**config.mk**
```make
export PLATFORM = ihp-sg13g2
export DESIGN_NAME = cpu_host_ctrl
export DESIGN_NICKNAME = d
export VERILOG_FILES = /design/src/rtl/cpu_host_ctrl.sv
export SDC_FILE = /design/constraint.sdc
export NUM_CORES = 1
export LEC_CHECK = 0
export ABC_AREA = 1
export ABC_CLOCK_PERIOD_IN_PS = 1700
export BUFFER_PORTS_ARGS = -buffer_cell sg13g2_buf_4
export CORE_MARGIN = 20
export CORE_UTILIZATION = 54
export DETAILED_ROUTE_END_ITERATION = 12
export MAX_ROUTING_LAYER = Metal4
export PLACE_DENSITY = 0.86
export SKIP_LAST_GASP = 1
export SLEW_MARGIN = 20
export SYNTH_ARGS = -nofsm -noshare
export SYNTH_HDL_FRONTEND = slang
export SYNTH_SLANG_ARGS = --single-unit
```
**constraint.sdc**
```tcl
create_clock -name clk -period 1.7 [get_ports clk]
set_input_delay 0.34 -clock clk [delete_from_list [all_inputs] [get_ports clk]]
set_output_delay 0.34 -clock clk [all_outputs]
set_load 0.005 [all_outputs]
```
**src/rtl/cpu_host_ctrl.sv**
```systemverilog
// Host-side run controller for the single-cycle core: loads an input image, runs the core
// under a watchdog, drains a result window and reports how many cycles the run took.
module cpu_host_ctrl #(
  parameter int AW        = 8,
  parameter int DW        = 8,
  parameter int LOAD_BASE = 0,
  parameter int LOAD_N    = 64,
  parameter int RES_BASE  = 64,
  parameter int RES_N     = 64,
  parameter int RST_CYC   = 2,
  parameter int TIMEOUT   = 4096
) (
  input  logic          clk,
  input  logic          reset,
  input  logic          start,
  input  logic          load_valid,
  input  logic [DW-1:0] load_data,
  output logic          load_ready,
  output logic          res_valid,
  output logic [DW-1:0] res_data,
  input  logic          res_ready,
  output logic          mem_sel,
  output logic          mem_wr_en,
  output logic [AW-1:0] mem_addr,
  output logic [DW-1:0] mem_wr_data,
  input  logic [DW-1:0] mem_rd_data,
  output logic          core_rst,
  output logic          core_req,
  input  logic          core_done,
  output logic          busy,
  output logic          finished,
  output logic          timeout_err,
  output logic [15:0]   run_cycles
);

  typedef enum logic [2:0] {
    IDLE  = 3'd0,
    LOAD  = 3'd1,
    CRST  = 3'd2,
    RUN   = 3'd3,
    DRAIN = 3'd4,
    FIN   = 3'd5,
    ERR   = 3'd6
  } state_t;

  localparam int RCW = $clog2(RST_CYC + 1);
  localparam int TW  = $clog2(TIMEOUT);

  localparam logic [AW:0]     LAST_LOAD = (AW+1)'(LOAD_N - 1);
  localparam logic [AW:0]     LAST_RES  = (AW+1)'(RES_N - 1);
  localparam logic [RCW-1:0]  LAST_RST  = RCW'(RST_CYC - 1);
  localparam logic [TW-1:0]   LAST_TMR  = TW'(TIMEOUT - 1);
  localparam logic [AW-1:0]   LOAD_A0   = AW'(LOAD_BASE);
  localparam logic [AW-1:0]   RES_A0    = AW'(RES_BASE);

  state_t         state;
  logic [AW:0]    ptr;
  logic [RCW-1:0] rst_cnt;
  logic [TW-1:0]  tmr;
  logic [AW-1:0]  load_addr;
  logic [AW-1:0]  res_addr;

  // ptr is one bit wider than the address so a full 2^AW window can be counted.
  assign load_addr = LOAD_A0 + ptr[AW-1:0];
  assign res_addr  = RES_A0 + ptr[AW-1:0];

  always_ff @(posedge clk) begin
    if (reset) begin
      state       <= IDLE;
      ptr         <= '0;
      rst_cnt     <= '0;
      tmr         <= '0;
      run_cycles  <= '0;
      timeout_err <= 1'b0;
    end else begin
      case (state)
        IDLE, ERR: begin
          if (start) begin
            state       <= LOAD;
            ptr         <= '0;
            run_cycles  <= '0;
            timeout_err <= 1'b0;
          end
        end
        LOAD: begin
          if (load_valid) begin
            if (ptr == LAST_LOAD) begin
              state   <= CRST;
              ptr     <= '0;
              rst_cnt <= '0;
            end else begin
              ptr <= ptr + 1'b1;
            end
          end
        end
        CRST: begin
          if (rst_cnt == LAST_RST) begin
            state <= RUN;
            tmr   <= '0;
          end else begin
            rst_cnt <= rst_cnt + 1'b1;
          end
        end
        RUN: begin
          if (run_cycles != 16'hFFFF) begin
            run_cycles <= run_cycles + 16'd1;
          end
          // A done on the last allowed cycle still wins over the watchdog.
          if (core_done) begin
            state <= DRAIN;
            ptr   <= '0;
          end else if (tmr == LAST_TMR) begin
            state       <= ERR;
            timeout_err <= 1'b1;
          end else begin
            tmr <= tmr + 1'b1;
          end
        end
        DRAIN: begin
          if (res_ready) begin
            if (ptr == LAST_RES) begin
              state <= FIN;
              ptr   <= '0;
            end else begin
              ptr <= ptr + 1'b1;
            end
          end
        end
        FIN: begin
          state <= IDLE;
        end
        default: begin
          state <= IDLE;
        end
      endcase
    end
  end

  // Port outputs decode the state; reset forces them quiet before the state register clears.
  always_comb begin
    load_ready  = 1'b0;
    res_valid   = 1'b0;
    res_data    = '0;
    mem_sel     = 1'b0;
    mem_wr_en   = 1'b0;
    mem_addr    = '0;
    mem_wr_data = '0;
    core_req    = 1'b0;
    busy        = 1'b0;
    finished    = 1'b0;
    core_rst    = reset;
    if (!reset) begin
      case (state)
        LOAD: begin
          busy       = 1'b1;
          load_ready = 1'b1;
          mem_sel    = 1'b1;
          mem_addr   = load_addr;
          if (load_valid) begin
            mem_wr_en   = 1'b1;
            mem_wr_data = load_data;
          end
        end
        CRST: begin
          busy     = 1'b1;
          core_rst = 1'b1;
        end
        RUN: begin
          busy     = 1'b1;
          core_req = 1'b1;
        end
        DRAIN: begin
          busy      = 1'b1;
          mem_sel   = 1'b1;
          mem_addr  = res_addr;
          res_valid = 1'b1;
          res_data  = mem_rd_data;
        end
        FIN: begin
          busy     = 1'b1;
          finished = 1'b1;
        end
        ERR: begin
          core_rst = 1'b1;
        end
        default: begin
          core_rst = 1'b0;
        end
      endcase
    end
  end

endmodule

```
**ihp-sg13g2_excerpts/config.mk**
```make
# From ihp-sg13g2/config.mk (excerpt)
# The design's config.mk overrides what is set with ?=.
export DONT_USE_CELLS += \
sg13g2_lgcp_1 \
sg13g2_sighold \
sg13g2_slgcp_1 \
sg13g2_dfrbp_2
export IO_PLACER_V ?= Metal2
export IO_PLACER_H ?= Metal3
export CORE_MARGIN ?= 17.5
export PLACE_DENSITY ?= 0.65
export MIN_ROUTING_LAYER    ?= Metal2
export MAX_ROUTING_LAYER    ?= Metal5
```
**ihp-sg13g2_excerpts/tech.lef**
```lef
# From ihp-sg13g2/lef/sg13g2_tech.lef (excerpt)
LAYER Metal1
  TYPE ROUTING ;
  DIRECTION HORIZONTAL ;
  PITCH 0.42 ;
  WIDTH 0.16 ;
END Metal1
LAYER Metal2
  TYPE ROUTING ;
  DIRECTION VERTICAL ;
  PITCH 0.48 ;
  WIDTH 0.20 ;
END Metal2
LAYER Metal3
  TYPE ROUTING ;
  DIRECTION HORIZONTAL ;
  PITCH 0.42 ;
  WIDTH 0.20 ;
END Metal3
LAYER Metal4
  TYPE ROUTING ;
  DIRECTION VERTICAL ;
  PITCH 0.48 ;
  WIDTH 0.20 ;
END Metal4
LAYER Metal5
  TYPE ROUTING ;
  DIRECTION HORIZONTAL ;
  PITCH 0.42 ;
  WIDTH 0.20 ;
END Metal5
# From ihp-sg13g2/lef/sg13g2_stdcell.lef (excerpt)
SITE CoreSite
  CLASS CORE ;
  SIZE 0.48 BY 3.78 ;
END CoreSite
```
**ihp-sg13g2_excerpts/setRC.tcl**
```tcl
# From ihp-sg13g2/setRC.tcl (excerpt)
# kohm/um and pF/um, for estimates until the routed wires are extracted.
set_layer_rc -layer Metal2 -resistance 2.53519E-03 -capacitance 1.69121E-04
set_layer_rc -layer Metal3 -resistance 1.54329E-03 -capacitance 1.82832E-04
set_layer_rc -layer Metal4 -resistance 6.31424E-04 -capacitance 1.66454E-04
set_layer_rc -layer Metal5 -resistance 6.84051E-04 -capacitance 8.57431E-05
set_wire_rc -signal -resistance 2.07259E-03 -capacitance 1.73072E-04
set_wire_rc -clock -resistance 2.48603E-03 -capacitance 1.44812E-04
```
**ihp-sg13g2_excerpts/cells.lib**
```liberty
/* Excerpt of the cell library that the flow read, with its values unchanged. It holds, for a
   selection of cell families, the type with the most total area after synthesis of run 1. Some
   cells of the worst setup path after synthesis of run 1 are included. Delay tables are given for
   some arcs of that path, cut to the rows and columns near its slews and loads. Further tables are
   examples, with their first few index points only. Other cells, attributes and tables are omitted.
   */
/* ihp-sg13g2/lib/sg13g2_stdcell_typ_1p20V_25C.lib */
library (sg13g2_stdcell_typ_1p20V_25C) {
  delay_model : table_lookup;
  capacitive_load_unit (1,pf);
  leakage_power_unit : "1pW";
  time_unit : "1ns";
  voltage_unit : "1V";
  nom_temperature : 25;
  nom_voltage : 1.2;
  operating_conditions (sg13g2_stdcell_typ_1p20V_25C) {
    process : 1;
    temperature : 25;
    voltage : 1.2;
  }
  lu_table_template (TIMING_DELAY_7x7ds1) {
    variable_1 : input_net_transition;
    variable_2 : total_output_net_capacitance;
  }
  power_lut_template (passive_POWER_7x1ds1) {
    variable_1 : input_transition_time;
  }
  cell (sg13g2_a21oi_1) {
    area : 9.072;
    cell_leakage_power : 114.477;
    pin (Y) {
      direction : "output";
      function : "!((A1*A2)+B1)";
      max_capacitance : 0.3;
      timing () {
        related_pin : "A1";
        timing_sense : negative_unate;
        timing_type : combinational;
        cell_rise (TIMING_DELAY_7x7ds1) {
          index_1 ("0.0186, 0.0966");
          index_2 ("0.001, 0.0234");
          values ( \
            "0.0469102, 0.178703", \
            "0.0726478, 0.211162" \
          );
        }
      }
    }
    pin (A1) {
      direction : "input";
      capacitance : 0.00301392;
    }
    pin (A2) {
      direction : "input";
      capacitance : 0.00304949;
    }
    pin (B1) {
      direction : "input";
      capacitance : 0.00287829;
    }
  }
  cell (sg13g2_buf_8) {
    area : 23.5872;
    pin (X) {
      direction : "output";
      function : "A";
      max_capacitance : 2.4;
      timing () {
        related_pin : "A";
        timing_sense : positive_unate;
        timing_type : combinational;
        cell_rise (TIMING_DELAY_7x7ds1) {
          index_1 ("0.0186, 0.0966, 0.174");
          index_2 ("0.001, 0.1872");
          values ( \
            "0.0558704, 0.128711", \
            "0.0936785, 0.167695", \
            "0.118276, 0.194256" \
          );
        }
      }
    }
    pin (A) {
      direction : "input";
      capacitance : 0.00856578;
    }
  }
  cell (sg13g2_dfrbpq_1) {
    area : 48.9888;
    cell_leakage_power : 510.516;
    pin (Q) {
      direction : "output";
      function : "IQ";
      max_capacitance : 0.3;
      timing () {
        related_pin : "CLK";
        timing_sense : non_unate;
        timing_type : rising_edge;
        cell_rise (TIMING_DELAY_7x7ds1) {
          index_1 ("0.0186, 0.0966");
          index_2 ("0.001, 0.0234");
          values ( \
            "0.156312, 0.221556", \
            "0.193883, 0.259702" \
          );
        }
      }
    }
    pin (CLK) {
      direction : "input";
      capacitance : 0.00276968;
      internal_power () {
        rise_power (passive_POWER_7x1ds1) {
          index_1 ("0.0186, 0.0966");
          values ( \
            "0.0110468, 0.0106605" \
          );
        }
      }
    }
    pin (D) {
      direction : "input";
      capacitance : 0.00141962;
    }
    pin (RESET_B) {
      direction : "input";
      capacitance : 0.00508666;
    }
    ff (IQ,IQN) {
      clear : "RESET_B'";
      clocked_on : "CLK";
      next_state : "D";
    }
  }
  cell (sg13g2_nand2_2) {
    area : 10.8864;
    pin (Y) {
      direction : "output";
      function : "!(A*B)";
      max_capacitance : 0.6;
      timing () {
        related_pin : "A";
        timing_sense : negative_unate;
        timing_type : combinational;
        cell_rise (TIMING_DELAY_7x7ds1) {
          index_1 ("0.0186, 0.0966, 0.174");
          index_2 ("0.001, 0.0468");
          values ( \
            "0.0204448, 0.0866931", \
            "0.0389719, 0.129352", \
            "0.0479238, 0.162963" \
          );
        }
        cell_fall (TIMING_DELAY_7x7ds1) {
          index_1 ("0.0186, 0.0966");
          index_2 ("0.001, 0.0468");
          values ( \
            "0.027759, 0.128487", \
            "0.0486642, 0.169885" \
          );
        }
      }
    }
    pin (A) {
      direction : "input";
      capacitance : 0.00559162;
    }
    pin (B) {
      direction : "input";
      capacitance : 0.00571313;
    }
  }
  cell (sg13g2_nand4_1) {
    area : 10.8864;
    pin (Y) {
      direction : "output";
      function : "!(A*B*C*D)";
      max_capacitance : 0.3;
      timing () {
        related_pin : "A";
        timing_sense : negative_unate;
        timing_type : combinational;
        cell_fall (TIMING_DELAY_7x7ds1) {
          index_1 ("0.0966, 0.174");
          index_2 ("0.001, 0.0234");
          values ( \
            "0.0832838, 0.269501", \
            "0.101703, 0.302745" \
          );
        }
      }
    }
    pin (A) {
      direction : "input";
      capacitance : 0.00287103;
    }
    pin (B) {
      direction : "input";
      capacitance : 0.00301034;
    }
    pin (C) {
      direction : "input";
      capacitance : 0.00302907;
    }
    pin (D) {
      direction : "input";
      capacitance : 0.00299934;
    }
  }
  cell (sg13g2_nor2_1) {
    area : 7.2576;
    cell_leakage_power : 82.9235;
    pin (Y) {
      direction : "output";
      function : "!(A+B)";
      max_capacitance : 0.3;
    }
    pin (A) {
      direction : "input";
      capacitance : 0.00304068;
    }
    pin (B) {
      direction : "input";
      capacitance : 0.00291906;
    }
  }
  cell (sg13g2_nor3_2) {
    area : 16.3296;
    pin (Y) {
      direction : "output";
      function : "!(A+B+C)";
      max_capacitance : 0.6;
      timing () {
        related_pin : "C";
        timing_sense : negative_unate;
        timing_type : combinational;
        cell_rise (TIMING_DELAY_7x7ds1) {
          index_1 ("0.0186, 0.0966, 0.174, 0.3294");
          index_2 ("0.001, 0.0468");
          values ( \
            "0.0462979, 0.253526", \
            "0.0695274, 0.282839", \
            "0.0837911, 0.313448", \
            "0.103388, 0.372808" \
          );
        }
      }
    }
    pin (A) {
      direction : "input";
      capacitance : 0.00575969;
    }
    pin (B) {
      direction : "input";
      capacitance : 0.0057518;
    }
    pin (C) {
      direction : "input";
      capacitance : 0.00557185;
    }
  }
}
```
# ---- Yosys cells after proc, flatten, opt, wreduce, memory -nomap -nowiden
# Index checks and enable logic that the tools add are counted.
dict set report totals {
  elab_cells 103
  romBits 0
  regBits 43
  out_inout_bits 49
  n_memories 0
  latchBits 0
  in_bits 22
  ram_bits 0
}
dict set report classes {
  n_bitwise 0
  n_reduce_logical 15
  div_mod_pow 0
  eq_ne 23
  muxes 54
  n_addsub 5
  mul 0
  n_lt_le_gt_ge 0
  shift 0
}
# operator n
set op_table {}
lappend op_table {{8-bit two-way mux} 6}
lappend op_table {{9-bit two-way mux} 5}
lappend op_table {{12-bit two-way mux} 3}
lappend op_table {{9-bit one-hot mux with 4 select lines} 1}
lappend op_table {{16-bit two-way mux} 2}
lappend op_table {{16-bit one-hot mux with 2 select lines} 1}
lappend op_table {{3-bit two-way mux} 8}
lappend op_table {{2-bit inequality test (second input constant)} 12}
lappend op_table {{12-bit one-hot mux with 2 select lines} 1}
lappend op_table {{1-bit two-way mux} 20}
lappend op_table {{16-bit by 1-bit adder with 16-bit output (second input constant)} 1}
lappend op_table {{16-bit inequality test (second input constant)} 1}
lappend op_table {{8-bit one-hot mux with 2 select lines} 1}
lappend op_table {{3-bit one-hot mux with 5 select lines} 1}
lappend op_table {{12-bit by 1-bit adder with 12-bit output (second input constant)} 1}
lappend op_table {{12-bit equality test (second input constant)} 1}
lappend op_table {{4-bit AND reduction} 3}
lappend op_table {{9-bit by 1-bit adder with 9-bit output (second input constant)} 1}
lappend op_table {{3-bit equality test (second input constant)} 3}
lappend op_table {{9-bit by 6-bit equality test with 1-bit output (second input constant)} 1}
lappend op_table {{7-bit by 8-bit adder with 8-bit output (first input constant)} 1}
lappend op_table {{7-bit AND reduction} 1}
lappend op_table {{3-bit by 2-bit equality test with 1-bit output (second input constant)} 2}
lappend op_table {{2-bit two-way mux} 3}
lappend op_table {{13 further kinds} 17}

# ---- Logic depth before layout (Yosys ltp)
# Gate-level depths: netlist of run 1.
dict set report depth {
  depth_word 4
  mapped_depth 14
  ltp_nobuf 14
}

# ---- Worst setup path before layout of run 1
# Ideal clock, no wire load.
dict set report synth_path {
  kind {reg2reg}
  start {register run_cycles[0]}
  end {register run_cycles[4]}
  stages_incl_launch_ff 12
  setup_slack_ps 160
  setup_time_ps 126
  t_arrival_ps 1414
  synth_period_minus_slack_ps 1540
  path_buffers 1
  required_time_ps 1574
  cell_sequence {dfrbpq_1 > nand2_2 > nor3_2 > nand4_1 > nor3_2 > nand4_1 > nor3_2 > nand3_1 > nand2_2 > buf_8 > nand2_1 > a21oi_1}
}
dict set report synth_between {
  elab_chain_cells 3
  elab_cells_between_ends 6
  cone_classes {add/sub (1); eq/ne (2); mux (2); reduce/logical (1)}
}
# item line
set synth_lines {}
lappend synth_lines {{start: declaration} 33} ;# output logic [15:0] run_cycles
lappend synth_lines {{start signal: assignment} 106} ;# run_cycles <= run_cycles + 16'd1;
lappend synth_lines {{16-bit by 1-bit adder with 16-bit output / 16-bit inequality test (equally long branches)} {106, 105}}
lappend synth_lines {{16-bit two-way mux / 2-bit inequality test (equally long branches)} -}
lappend synth_lines {{16-bit one-hot mux with 2 select lines / 3-bit AND reduction (equally long branches)} -}
# Parallel ways exist; a longest one is shown, timed or not. The select of a mux whose other input is x is not followed.
# A chain may end at the register's enable or synchronous reset.

# ---- Final worst setup path of run 1
dict set report layout_path {
  start {register tmr[2]}
  end {register tmr[7]}
}
dict set report layout_between {
  elab_chain_cells 4
  elab_cells_between_ends 7
  cone_classes {add/sub (1); eq/ne (2); mux (3); reduce/logical (1)}
}
# item line
set layout_lines {}
lappend layout_lines {{start: declaration} 59} ;# logic [TW-1:0] tmr;
lappend layout_lines {{start signal: assignment} 116} ;# tmr <= tmr + 1'b1;
lappend layout_lines {{12-bit by 1-bit adder with 12-bit output} 116}
lappend layout_lines {{12-bit two-way mux} 112} ;# end else if (tmr == LAST_TMR) begin
lappend layout_lines {{12-bit two-way mux} 109} ;# if (core_done) begin
lappend layout_lines {{12-bit one-hot mux with 2 select lines} 76} ;# case (state)
# Parallel ways exist; a longest one is shown, timed or not. The select of a mux whose other input is x is not followed.

# ---- Use of the excerpt's cells after synthesis of run 1
# cell n total_area_um2
set synth_cell_usage {}
lappend synth_cell_usage {dfrbpq_1 43 2106.5}
lappend synth_cell_usage {a21oi_1 50 453.6}
lappend synth_cell_usage {nor2_1 53 384.7}
lappend synth_cell_usage {nand2_2 8 87.1}
lappend synth_cell_usage {nor3_2 4 65.3}
lappend synth_cell_usage {nand4_1 4 43.5}
lappend synth_cell_usage {buf_8 1 23.6}
lappend synth_cell_usage {{types not in the excerpt (18)} 190 1500.4}
lappend synth_cell_usage {{all cells} 353 4664.7}

# ---- Slew, load and delay along the worst setup path after synthesis of run 1
# Ideal clock, no wire load.
dict set report synth_path_start {
  kind {reg2reg}
  launch_clock_arrival_ns 0.0000
}
# cell arc edges input_transition_ns output_load_pF arc_delay_ns
set synth_path_arcs {}
lappend synth_path_arcs {dfrbpq_1 {CLK to Q} {rise to rise} 0.0000 0.0196 0.2016}
lappend synth_path_arcs {nand2_2 {A to Y} {rise to fall} 0.0887 0.0140 0.0804}
lappend synth_path_arcs {nor3_2 {C to Y} {fall to rise} 0.0642 0.0117 0.1090}
lappend synth_path_arcs {nand4_1 {A to Y} {rise to fall} 0.1141 0.0142 0.1991}
lappend synth_path_arcs {nor3_2 {C to Y} {fall to rise} 0.1957 0.0058 0.1113}
lappend synth_path_arcs {nand4_1 {A to Y} {rise to fall} 0.0989 0.0142 0.1938}
lappend synth_path_arcs {nor3_2 {C to Y} {fall to rise} 0.1936 0.0088 0.1264}
lappend synth_path_arcs {nand3_1 {A to Y} {rise to fall} 0.1157 0.0085 0.1247}
lappend synth_path_arcs {nand2_2 {A to Y} {fall to rise} 0.1071 0.0204 0.0799}
lappend synth_path_arcs {buf_8 {A to X} {rise to rise} 0.0659 0.0293 0.0900}
lappend synth_path_arcs {nand2_1 {A to Y} {rise to fall} 0.0301 0.0030 0.0423}
lappend synth_path_arcs {a21oi_1 {A1 to Y} {fall to rise} 0.0377 0.0014 0.0556}
dict set report synth_path_end {
  t_arrival_ns 1.4140
  required_time_ns 1.5739
  setup_slack_ns 0.1599
}

==> results of run 1 <==
-- flip-flops by register name, indices dropped and copies added (netlist names) --
signal / count
state: 3
tmr: 12
rst_cnt: 2
timeout_err: 1
ptr: 9
run_cycles: 16
-- layout by cell type (no fill, tap or decap), types with 8 or more instances in the layout --
| cell type | n |
|---|---|
| a21oi_1 | 46 |
| buf_1 | 29 |
| buf_4 | 80 |
| dfrbpq_1 | 39 |
| inv_1 | 46 |
| nand2_1 | 42 |
| nand2_2 | 10 |
| nand2b_1 | 11 |
| nand3_1 | 26 |
| nor2_1 | 48 |
| nor2b_1 | 23 |
| nor3_1 | 14 |
| o21ai_1 | 8 |
| tiehi | 43 |
-- cells by family after synthesis --
| logic type | synth area share |
|---|---|
| AO/OA/AOI/OAI | 0.120 |
| AND/OR/NAND/NOR | 0.353 |
| other | 0.00156 |
| flip-flops | 0.452 |
| buffers and inverters | 0.0673 |
| XOR/XNOR | 0.00622 |
-- where the power goes --
part           switching (uW)  internal [uW]
Sequential               65.7           1540
Combinational             527            356
Clock                     229            203
-- routing by layer --
layer   global-route usage  vias up  share of wire
Metal1                   -     1437              -
Metal2               0.241     1210           0.60
Metal3               0.105       78           0.36
Metal4            0.000804        0          0.040
Metal5                   -        -              0
-- worst min-delay path, delay by kind of cell, from the launching register on --
| kind | cells | cell delay [ps] |
|---|---|---|
| buffers and inverters | 1 | 50 |
| flip-flops | 1 | 170 |
| AND/OR/NAND/NOR | 1 | 40 |
-- metrics by stage --
| step | cells | hold WS [ps] | setup WS, ps |
|---|---|---|---|
| 2_1_floorplan | 395 | 261 | 160 |
| 3_3_place_gp | 477 | 273 | 140 |
| 3_5_place_dp | 477 | 284 | 13.7 |
| 4_1_cts | 492 | 299 | 16.8 |
| 5_1_grt | 506 | 323 | -45.0 |
| 6_report | 506 | 299 | 99.1 |
-- how the worst max path moves through the flow --
stage,from,endpoint,slack (ps)
after floorplan,run_cycles[0],run_cycles[4],160
after global placement,tmr[0],tmr[10],140
after detailed placement,tmr[1],tmr[0],10
after CTS,tmr[1],tmr[0],20
after global routing,tmr[1],tmr[7],-50
final,tmr[2],tmr[7],100
-- synthesized netlist by cell type --
cell type	count
nand2b_1	11
dfrbpq_1	43
nor2_1	53
a21oi_1	50
nor2b_2	2
buf_1	5
nor2b_1	23
tiehi	1
xnor2_1	1
o21ai_1	8
nand4_1	4
buf_2	1
nor2_2	1
a21o_1	1
nand2_1	44
buf_8	1
nor4_1	1
nand3_1	26
nor3_2	4
and2_2	1
a22oi_1	2
nor3_1	16
inv_1	45
nand2_2	8
xor2_1	1
-- what timing repair did --
item / 4_1_cts / 5_1_grt
gates resized for setup: 5 / 19
pin swaps: 1 / 5
setup endpoints to repair: 19 / 51
endpoints found under the hold margin: 0 / 0
setup buffers: 1 / 14
-- layout make-up --
class | instances | area, um^2 | area share
multi-input combinational | 257 | 2300 | 0.357
timing repair buffer | 104 | 1310 | 0.203
inverter | 45 | 252 | 0.0392
clock buffer | 9 | 131 | 0.0203
tie | 43 | 312 | 0.0485
clock inverter | 5 | 27.2 | 0.00423
sequential | 43 | 2110 | 0.328
==> flow_metrics.env, run 1 <==
export IMPL_status="complete, no violations"
export IMPL_fillCellCount=337
export IMPL_vdd_drop_max_uv=4730
export IMPL_gr_total_overflow=0
export IMPL_critical_path_buf_inv_count=1
export IMPL_cts_buffers=9
export IMPL_syn_area_um2=4660
export IMPL_fin_crit_ps=1600
export IMPL_drv_fanout=0
export IMPL_drt_iter0_drc=178
export IMPL_min_path_cells=2
export IMPL_io_pins=71
export IMPL_final_area_um2=6440
export IMPL_fmax_mhz=625
export IMPL_final_util=0.800
export IMPL_wl_metal2_um=6400
export IMPL_finalHoldViolCount=0
export IMPL_die_area_um2=17700
export IMPL_setup_viol=0
export IMPL_yosysUniqueCellTypes=25
export IMPL_min_delay_start="rst_cnt[1]"
export IMPL_slew_limit_headroom=0.869
export IMPL_insertion_delay_ps=230
export IMPL_grt_pass1_vias=2573
export IMPL_start_util=0.579
export IMPL_synthDominantCellAreaShare=0.452
export IMPL_drc=0
export IMPL_slew_viol_final=0
export IMPL_crit_fanout=5
export IMPL_fp_coreArea_um2=8050
export IMPL_drive_gt1_frac=0.239
export IMPL_tapCellCount=0
export IMPL_dp_hpwl_um=8540
export IMPL_viasPerCell=5.39
export IMPL_cellPowerDensity_nw_per_um2=454
export IMPL_rrSetupSlack_ps=100
export IMPL_htreeDepth=3
export IMPL_num_antenna_cells=0
export IMPL_leakage_uw=0.146
export IMPL_r2r_start="tmr[2]"
export IMPL_wl_per_cell_um=21.1
export IMPL_vias=2725
export IMPL_die_y_um=133
export IMPL_yosys_area_top_type="dfrbpq_1"
export IMPL_critPathCaptureType="flop"
export IMPL_r2r_end="tmr[7]"
export IMPL_r2r_cells=14
export IMPL_hold_class="flop to flop"
export IMPL_synth_ff_latch_count=43
export IMPL_cp_arrival_ps=1710
export IMPL_clk_pin_slew_worst_paths_ps=40
export IMPL_area_growth_pct=38.1
export IMPL_grt_pass1_wl_um=16300
export IMPL_worst_slew_pin_slew_ps=328
export IMPL_grt_max_degree=9
export IMPL_die_x_um=133
export IMPL_clk_path_buf_depth=2
export IMPL_crit_top_cell="nand2_2"
export IMPL_yosysWarnings=1
export IMPL_crit_chain="nand3_1 -> nor2_2 -> nand4_1 -> nor2b_2 -> nand2_2 -> nor2b_2 -> and2_2 -> nand2_2 -> nand2_2 -> nand2_2 -> nand2_2 -> buf_1 -> a21oi_1 -> nor2_1"
export IMPL_cp_slowest_cell="dfrbpq_2"
export IMPL_crit_family="simple AND/OR/NAND/NOR gates"
export IMPL_synth_seq_area_share=0.452
export IMPL_antenna_found_initial=0
export IMPL_clock_sinks=43
export IMPL_power_uw=2920
export IMPL_cts_tree="done"
export IMPL_synth_area_per_cell_um2=13.2
export IMPL_synth_cells=353
export IMPL_cap_viol_max_count=0
export IMPL_dr_wl_metal3_um=3840
export IMPL_fin_crit_sh=0.942
export IMPL_grt_use_total=0.115
export IMPL_place_area_um2=6070
export IMPL_clock_skew_ps=4.56
export IMPL_synthTopCellsByArea="dfrbpq_1 45%, a21oi_1 9.7%, nor2_1 8.2%"
export IMPL_setup_worst_path_class="flop to flop"
export IMPL_setup_tns_ps=0
export IMPL_route_metal4_wl_um=425
export IMPL_postRouteAntennaNets=0
export IMPL_cts_root_buffer="buf_4"
export IMPL_portBuffers=70
export IMPL_min_to="rst_cnt[1]"
export IMPL_wl_um=10700
export IMPL_finalNetCount=525
export IMPL_routabilityCongestion=0.596
export IMPL_cpPeakStageDelay_ps=200
export IMPL_drt_first_pass_iters=5
export IMPL_required_ps=1810
export IMPL_hold_buffers=0
export IMPL_path_depth=14
export IMPL_placementRows=23
export IMPL_worstSetupStartpointType="flop"
(Power assumes the default switching activity.)
==> run 2, diff against run 1 <==
- ABC_CLOCK_PERIOD_IN_PS: 1700 -> 1800
- clock period: 1.7 -> 1.8 ns (I/O delays scaled with it)
==> flow_metrics.env, run 2 (synthesis gave the netlist of run 1 again) <==
export IMPL_status="finished with violations"
export IMPL_violations="setup timing"
export IMPL_fin_crit_sh=1.03
export IMPL_route_metal4_wl_um=585
export IMPL_setup_tns_ps=-290
export IMPL_drive_gt1_frac=0.230
export IMPL_drt_first_pass_iters=4
export IMPL_largest_register="run_cycles"
export IMPL_gr_total_overflow=0
export IMPL_die_x_um=133
export IMPL_area_growth_pct=41.6
export IMPL_vias=2849
export IMPL_grt_pass1_vias=2643
export IMPL_slew_viol_final=0
export IMPL_slew_limit_headroom=0.874
export IMPL_drv_fanout=0
export IMPL_setup_viol=8
export IMPL_required_ps=1910
export IMPL_clk_pin_slew_worst_paths_ps=50
export IMPL_preCtsSetupSlack_ps=62.0
export IMPL_wl_per_cell_um=21.6
export IMPL_setup_worst_path_class="flop to flop"
export IMPL_grt_setup_unrepaired="true"
export IMPL_grt_use_total=0.113
export IMPL_final_common_cell="buf_4"
export IMPL_dr_wl_metal3_um=4120
export IMPL_hold_class="flop to flop"
export IMPL_die_area_um2=17700
export IMPL_vdd_drop_max_uv=6880
export IMPL_dp_hpwl_um=8370
export IMPL_crit_fanout=4
export IMPL_critPathCaptureType="flop"
export IMPL_fillCellCount=361
export IMPL_top_regs="run_cycles (16), tmr (12), ptr (9)"
export IMPL_die_y_um=133
export IMPL_largest_reg_flops=16
export IMPL_portBuffers=70
export IMPL_timing_hold_ws_ps=291
export IMPL_placementRows=23
export IMPL_tapCellCount=0
export IMPL_viasPerCell=5.38
export IMPL_htreeDepth=3
export IMPL_clock_skew_ps=5.89
export IMPL_clock_sinks=43
export IMPL_cellPowerDensity_nw_per_um2=417
export IMPL_insertion_delay_ps=230
export IMPL_antenna_found_initial=0
export IMPL_final_cell_mix="80 x buf_4, 52 x buf_1, 47 x inv_1, 47 x nor2_1, 44 x a21oi_1"
export IMPL_grt_pass1_wl_um=16100
export IMPL_routabilityCongestion=0.601
export IMPL_clk_path_buf_depth=2
export IMPL_worstSetupStartpointType="flop"
export IMPL_start_util=0.579
export IMPL_finalHoldViolCount=0
export IMPL_place_area_um2=6040
export IMPL_final_area_um2=6600
export IMPL_fp_coreArea_um2=8050
export IMPL_leakage_uw=0.132
export IMPL_cts_root_buffer="buf_4"
export IMPL_cts_buffers=9
export IMPL_drc=0
export IMPL_stdcell_count=530
export IMPL_wl_metal2_um=6720
export IMPL_fmax_mhz=538
export IMPL_fin_crit_ps=1860
export IMPL_postRouteAntennaNets=0
export IMPL_grt_max_degree=9
export IMPL_cp_arrival_ps=1970
export IMPL_num_antenna_cells=0
export IMPL_io_pins=71
export IMPL_dp_cells=475
export IMPL_finalNetCount=549
export IMPL_cap_viol_max_count=0
export IMPL_layout_setup_ws_ps=-58.5
export IMPL_wl_um=11400
export IMPL_cts_tree="done"
export IMPL_worst_slew_pin_slew_ps=316
export IMPL_drt_iter0_drc=201
[run 2: cell count changes in the layout (fill, tap and decap cells not counted), moves of 2 or more]
cell / change
a21oi_1: -2
a21oi_2: +2
buf_1: +23
buf_2: +2
[run 2: path summary, 6_finish.rpt]
path         startpoint      to  slack, ps  cells after the start
min reg2reg      tmr[3]  tmr[3]        290                      2
max reg2reg      tmr[1]  tmr[3]        -60                     21
min              tmr[3]  tmr[3]        290                      2
max              tmr[1]  tmr[3]        -60                     21
[run 2: routing by layer]
layer   part of all wire  global-route usage  up-vias
Metal3              0.36               0.107      111
Metal1                 -                   -     1482
Metal2              0.59               0.232     1256
Metal5                 0                   -        -
Metal4             0.051             0.00161        0
[run 2: area by class of cell]
class / instances / area (um^2) / area share
multi-input cells: 257 / 2300 / 0.349
flip-flops and latches: 43 / 2110 / 0.320
repair buffers: 128 / 1470 / 0.222
tie cells: 43 / 312 / 0.0473
inverters: 45 / 250 / 0.0379
clock buffers: 9 / 131 / 0.0198
clock inverters: 5 / 27.2 / 0.00412
[run 2: where the power goes]
| part | switching (uW) | internal, uW |
|---|---|---|
| clock | 224 | 192 |
| combinational | 491 | 324 |
| sequential | 67.7 | 1460 |
[run 2: worst max-delay path: stages (launching register included)]
cell and delay [ps]:
dfrbpq_2 210, nand3_1 150, buf_1 110, buf_1 60
buf_1 60, buf_1 70, buf_1 70, buf_1 70
buf_1 70, buf_1 70, buf_1 70, buf_1 60
buf_1 60, buf_1 60, buf_1 70, buf_1 70
buf_1 70, buf_1 70, buf_1 80, nand2_1 50
nand3_1 90, a21oi_1 70
[run 2: timing repair]
item                       CTS  global route
pin swaps                    0            13
hold buffers                 0             0
setup endpoints to repair    9            46
setup buffers                0            41
resized for setup            2            24
[run 2: stage by stage]
step                utilization  total power (uW)
global placement          0.750              2200
CTS                       0.771              2640
floorplan                     -              1980
detailed placement        0.750              2230
finish                    0.820              2750
global route              0.820              2900
